[config.mk]
export PLATFORM = ihp-sg13g2
export DESIGN_NAME = ob_rsp_serializer
export DESIGN_NICKNAME = d
export VERILOG_FILES = /design/src/rtl/ob_rsp_serializer.sv
export SDC_FILE = /design/constraint.sdc
export NUM_CORES = 1
export LEC_CHECK = 0
export ABC_CLOCK_PERIOD_IN_PS = 4100
export BUFFER_PORTS_ARGS = -buffer_cell sg13g2_buf_2
export CAP_MARGIN = 20
export CORE_MARGIN = 20
export CORE_UTILIZATION = 60
export DETAILED_ROUTE_END_ITERATION = 16
export PLACE_DENSITY = 0.82
export REMOVE_ABC_BUFFERS = 1
export SETUP_SLACK_MARGIN = 0.4
export SLEW_MARGIN = 25
export SYNTH_ARGS = -nofsm -noshare
export SYNTH_HDL_FRONTEND = slang
export SYNTH_SLANG_ARGS = --single-unit
[constraint.sdc]
create_clock -name clk -period 4.1 [get_ports clk]
set_clock_uncertainty 0.1 [all_clocks]
set_input_delay 0 -clock clk [delete_from_list [all_inputs] [get_ports clk]]
set_output_delay 0 -clock clk [all_outputs]
set_load 0.01 [all_outputs]
[src/rtl/ob_rsp_serializer.sv]
// Egress serializer for order-book responses: a small response FIFO feeding a
// byte-wide framer that emits 15-byte frames, MSB first.
//
// state | meaning
// IDLE  | no frame in flight; loads the FIFO head as soon as one is present
// SEND  | presenting shreg[119:112] as frame byte idx; reloads at idx 14
module ob_rsp_serializer #(
  parameter int RSP_FIFO_N = 4
) (
  input  logic         clk,
  input  logic         rst_n,
  input  logic         rsp_vld,
  input  logic [114:0] rsp,
  output logic         rsp_rdy,
  output logic         out_vld,
  output logic [7:0]   out_dat,
  output logic         out_sop,
  output logic         out_eop,
  input  logic         out_rdy,
  output logic         busy
);

  localparam int FRAME_BYTES = 15;
  localparam int RSP_W       = 115;
  localparam int SHREG_W     = 8 * FRAME_BYTES;
  localparam int PW          = $clog2(RSP_FIFO_N);
  localparam int CW          = PW + 1;
  localparam logic [3:0]    LAST_IDX = 4'(FRAME_BYTES - 1);
  localparam logic [CW-1:0] OCC_FULL = CW'(RSP_FIFO_N);

  typedef enum logic {
    IDLE = 1'b0,
    SEND = 1'b1
  } state_t;

  state_t state, state_nxt;

  logic [1:0]         rst_sync;
  logic               rst_int_n;
  logic [RSP_W-1:0]   fifo_mem [RSP_FIFO_N];
  logic [PW-1:0]      wr_ptr;
  logic [PW-1:0]      rd_ptr;
  logic [CW-1:0]      occ;
  logic               fifo_full;
  logic               fifo_empty;
  logic               push;
  logic               pop;
  logic               load;
  logic               shift;
  logic [RSP_W-1:0]   head;
  logic [SHREG_W-1:0] shreg;
  logic [3:0]         idx;

  // Assert asynchronously, release on a clock edge so no flop sees a runt deassert.
  always_ff @(posedge clk or negedge rst_n) begin
    if (!rst_n) begin
      rst_sync <= 2'b00;
    end else begin
      rst_sync <= {rst_sync[0], 1'b1};
    end
  end

  assign rst_int_n = rst_sync[1];

  assign fifo_full  = (occ == OCC_FULL);
  assign fifo_empty = (occ == '0);
  assign push       = rsp_vld & ~fifo_full;
  assign head       = fifo_mem[rd_ptr];

  always_ff @(posedge clk) begin
    if (push) begin
      fifo_mem[wr_ptr] <= rsp;
    end
  end

  always_ff @(posedge clk or negedge rst_int_n) begin
    if (!rst_int_n) begin
      wr_ptr <= '0;
      rd_ptr <= '0;
      occ    <= '0;
    end else begin
      if (push) begin
        wr_ptr <= wr_ptr + 1'b1;
      end
      if (pop) begin
        rd_ptr <= rd_ptr + 1'b1;
      end
      if (push && !pop) begin
        occ <= occ + 1'b1;
      end else if (!push && pop) begin
        occ <= occ - 1'b1;
      end
    end
  end

  always_ff @(posedge clk or negedge rst_int_n) begin
    if (!rst_int_n) begin
      state <= IDLE;
    end else begin
      state <= state_nxt;
    end
  end

  always_comb begin
    state_nxt = state;
    pop       = 1'b0;
    load      = 1'b0;
    shift     = 1'b0;
    case (state)
      IDLE: begin
        if (!fifo_empty) begin
          pop       = 1'b1;
          load      = 1'b1;
          state_nxt = SEND;
        end
      end
      SEND: begin
        if (out_rdy) begin
          if (idx != LAST_IDX) begin
            shift = 1'b1;
          end else if (!fifo_empty) begin
            // Reload on the last byte so consecutive frames have no bubble.
            pop  = 1'b1;
            load = 1'b1;
          end else begin
            state_nxt = IDLE;
          end
        end
      end
      default: state_nxt = IDLE;
    endcase
  end

  // Frame order is {pad, status, uid, result}; the input word is {uid, status, result}.
  always_ff @(posedge clk or negedge rst_int_n) begin
    if (!rst_int_n) begin
      shreg <= '0;
      idx   <= '0;
    end else if (load) begin
      shreg <= {5'b00000, head[82:80], head[114:83], head[79:0]};
      idx   <= '0;
    end else if (shift) begin
      shreg <= {shreg[SHREG_W-9:0], 8'h00};
      idx   <= idx + 1'b1;
    end
  end

  assign out_vld = (state == SEND);
  assign out_dat = out_vld ? shreg[SHREG_W-1 -: 8] : 8'h00;
  assign out_sop = out_vld & (idx == 4'd0);
  assign out_eop = out_vld & (idx == LAST_IDX);
  assign rsp_rdy = ~fifo_full;
  assign busy    = ~fifo_empty | out_vld;

endmodule

==> flow_summary.ini <==
[yosys]
synth_seq_cells = 594
synthCells = 1787
seq_area_frac_synth_pct = 60.5
yosys_warnings = 1
synth_top_area_share_pct = 60.5
syn_avg_cell_area_sq_um = 26.9
ys.flop_type = dfrbpq_1
yosys.area.top_type = dfrbpq_1
yosysMostFrequentCell = dfrbpq_1
synth_common_cells = dfrbpq_1, mux2_1, o21ai_1
synth_cell_types = 32
syn_area_sq_um = 48100
ys_top_cells_by_area = dfrbpq_1, mux2_1, mux4_1

[sta]
finalCritPeriodShare_pct = 55.4
rsz0062_at_grt = false
max_freq_mhz = 440
slew_viol_final = 0
setup_viol = 0
worst_slew_margin_rel_pct = 77.3
finalHoldViolCount = 0
worstMarginPinSlew_ps = 568
fin_ws_ps = 1830
drv_fanout = 1
finalSetupTns_ps = 0
post-route-min-period_ps = 2270

[route]
drtIter0Drc = 745
routed_via_density = 6.06
ant_nets = 0
drc = 0
wl_um = 82500
num_vias = 16100
first_pass_iters = 5
routedWlPerCell_um = 31.0

[floorplanning]
die_h_um = 323
dieArea_sq_um = 104000
fp.dieW_um = 323
rows = 74
start_util_pct = 60.8
coreArea_sq_um = 79100
io_pins = 132
well_tap_count = 0

[clock_tree]
clk_latency_ps = 320
cts_root_buffer = buf_16
cts.clk_slew.worst_paths_ps = 20
cts_max_level = 4
numClockSinks = 594
post_cts_resized = 0
cts_tree = built
postCtsSetupBuffers = 0
clock_path_buffers = 3
cts_buffers = 92
holdBufCountCts = 118

[pwr]
pwr-share-seq_pct = 54.8
power_frac_clock_pct = 22.4
powerDensity_nw_per_um2 = 395
swShare_pct = 20.5
intPower_mw = 18.3
switching_power_mw = 4.73
comb_power_share_pct = 22.8
total_power_mw = 23.0
p_leak_nw = 1790
peakVddDrop_v = 0.00615

[worst_setup_path]
start_kind = flop
path_max_fanout = 8
worst_setup_path_end_kind = flop
crit_required_ps = 4180
crit_type = flop to flop
arrival_ps = 2350

[layout]
antenna_cells = 0
stdcell_count = 2661
drive_gt1_share_pct = 9.06
postLayoutCoreUtil_pct = 73.8
area_growth_pct = 21.4
fillers = 2955
nets = 2776
seq_area_sq_um = 29100
multiInputGateArea_sq_um = 16500

[placed_design]
dp_worst_setup_slack_ps = 1900
port_buffers = 131
dp_cells = 2445
gp_congestion = 0.491
dp_hpwl_um = 59200

[status]
violations = fanout limit
status = complete, but fails checks

[global_route]
grt_pass1_vias = 17800
gr-total-overflow = 0
grt_pass1_wl_um = 129000
grt_max_degree = 17
grt_antenna_before_repair = 0
track_usage_pct = 10.3

[min_path]
hp-class = flop to flop

[run]
cap_violations = 0
-- power by group through the flow --
stage | clock network [mW] | registers, mW | logic [mW]
finish | 5.17 | 12.6 | 5.25
global route | 5.38 | 12.8 | 5.64
CTS | 5.19 | 12.6 | 5.26
detailed placement | 0 | 12.7 | 5.12
global placement | 0 | 12.5 | 5.00
floorplan | 0 | 12.5 | 5.70
-- per-stage QoR --
step	hold WS, ps	instance area [sq um]
3_5_place_dp	75.2	52000
4_1_cts	58.8	58400
3_3_place_gp	73.0	52000
2_1_floorplan	-2.99	49300
5_1_grt	65.8	58400
6_report	90.8	58400
-- kinds of logic (layout without fill, tap and decap cells) --
| logic type | count (synthesis) | after routing | synth area share, % |
|---|---|---|---|
| flip-flops | 594 | 594 | 60.5 |
| multiplexers | 576 | 576 | 26.5 |
| AO/OA/AOI/OAI | 242 | 242 | 4.83 |
| buffers and inverters | 212 | 626 | 5.22 |
| AND/OR/NAND/NOR | 153 | 153 | 2.66 |
| XOR/XNOR | 9 | 9 | 0.272 |
| other | 1 | 461 | 0.0151 |
-- metal layers --
layer	vias to the layer above	wire (um)	track usage, %
Metal3	213	36100	16.3
Metal4	2	1180	0.0410
Metal1	8366	-	-
Metal2	7538	45200	25.9
Metal5	-	9	0
-- critical path, stage by stage, from the launching register on --
cell      delay, ps
dfrbpq_1        210
and2_1          160
nand3_1         190
a21oi_1         390
buf_1           190
buf_1           180
buf_1           170
buf_1           150
buf_1           190
a22oi_1         120
o21ai_1          70
-- registers in the layout, summed over array words and instances, names as in the netlist --
signal	count
fifo_mem	460
idx	4
occ	3
out_vld	1
rd_ptr	2
rst_sync	2
shreg	120
wr_ptr	2
-- final timing paths --
check | start | end | slack, ps | cells past startpoint
max | idx[1] | shreg[68] | 1830 | 10
min | rst_sync[0] | rst_sync[1] | 90 | 0
max reg2reg | idx[1] | shreg[68] | 1830 | 10
min reg2reg | rst_sync[0] | rst_sync[1] | 90 | 0
max in group asynchronous | rst_sync[1] | shreg[3] | 2480 | 4
min in group asynchronous | rst_n | rst_sync[0] | 120 | 2
-- placed cells by master (no fill, tap or decap), types with 2 or more instances in the layout --
master         instances
a22oi_1               67
nor3_1                 3
or2_1                  2
xnor2_1                5
nor2_1                 6
buf_16                98
buf_1                201
tiehi                461
dlygate4sd3_1        118
mux2_1               461
buf_2                137
inv_1                 71
xor2_1                 4
mux4_1               115
nor2b_2                2
and2_1                54
dfrbpq_1             594
a221oi_1               2
nand4_1                3
nand2_2                2
a21oi_1               53
o21ai_1              120
nand3_1                5
nand2_1               69
nand2b_1               2
-- layout make-up --
class	instances	share of cell area [%]
clock buffer	98	7.61
inverter	72	0.674
tie	461	5.73
sequential	594	49.8
multi-input combinational	980	28.2
timing repair buffer	456	7.93
Power figures use the tool's default switching activity.
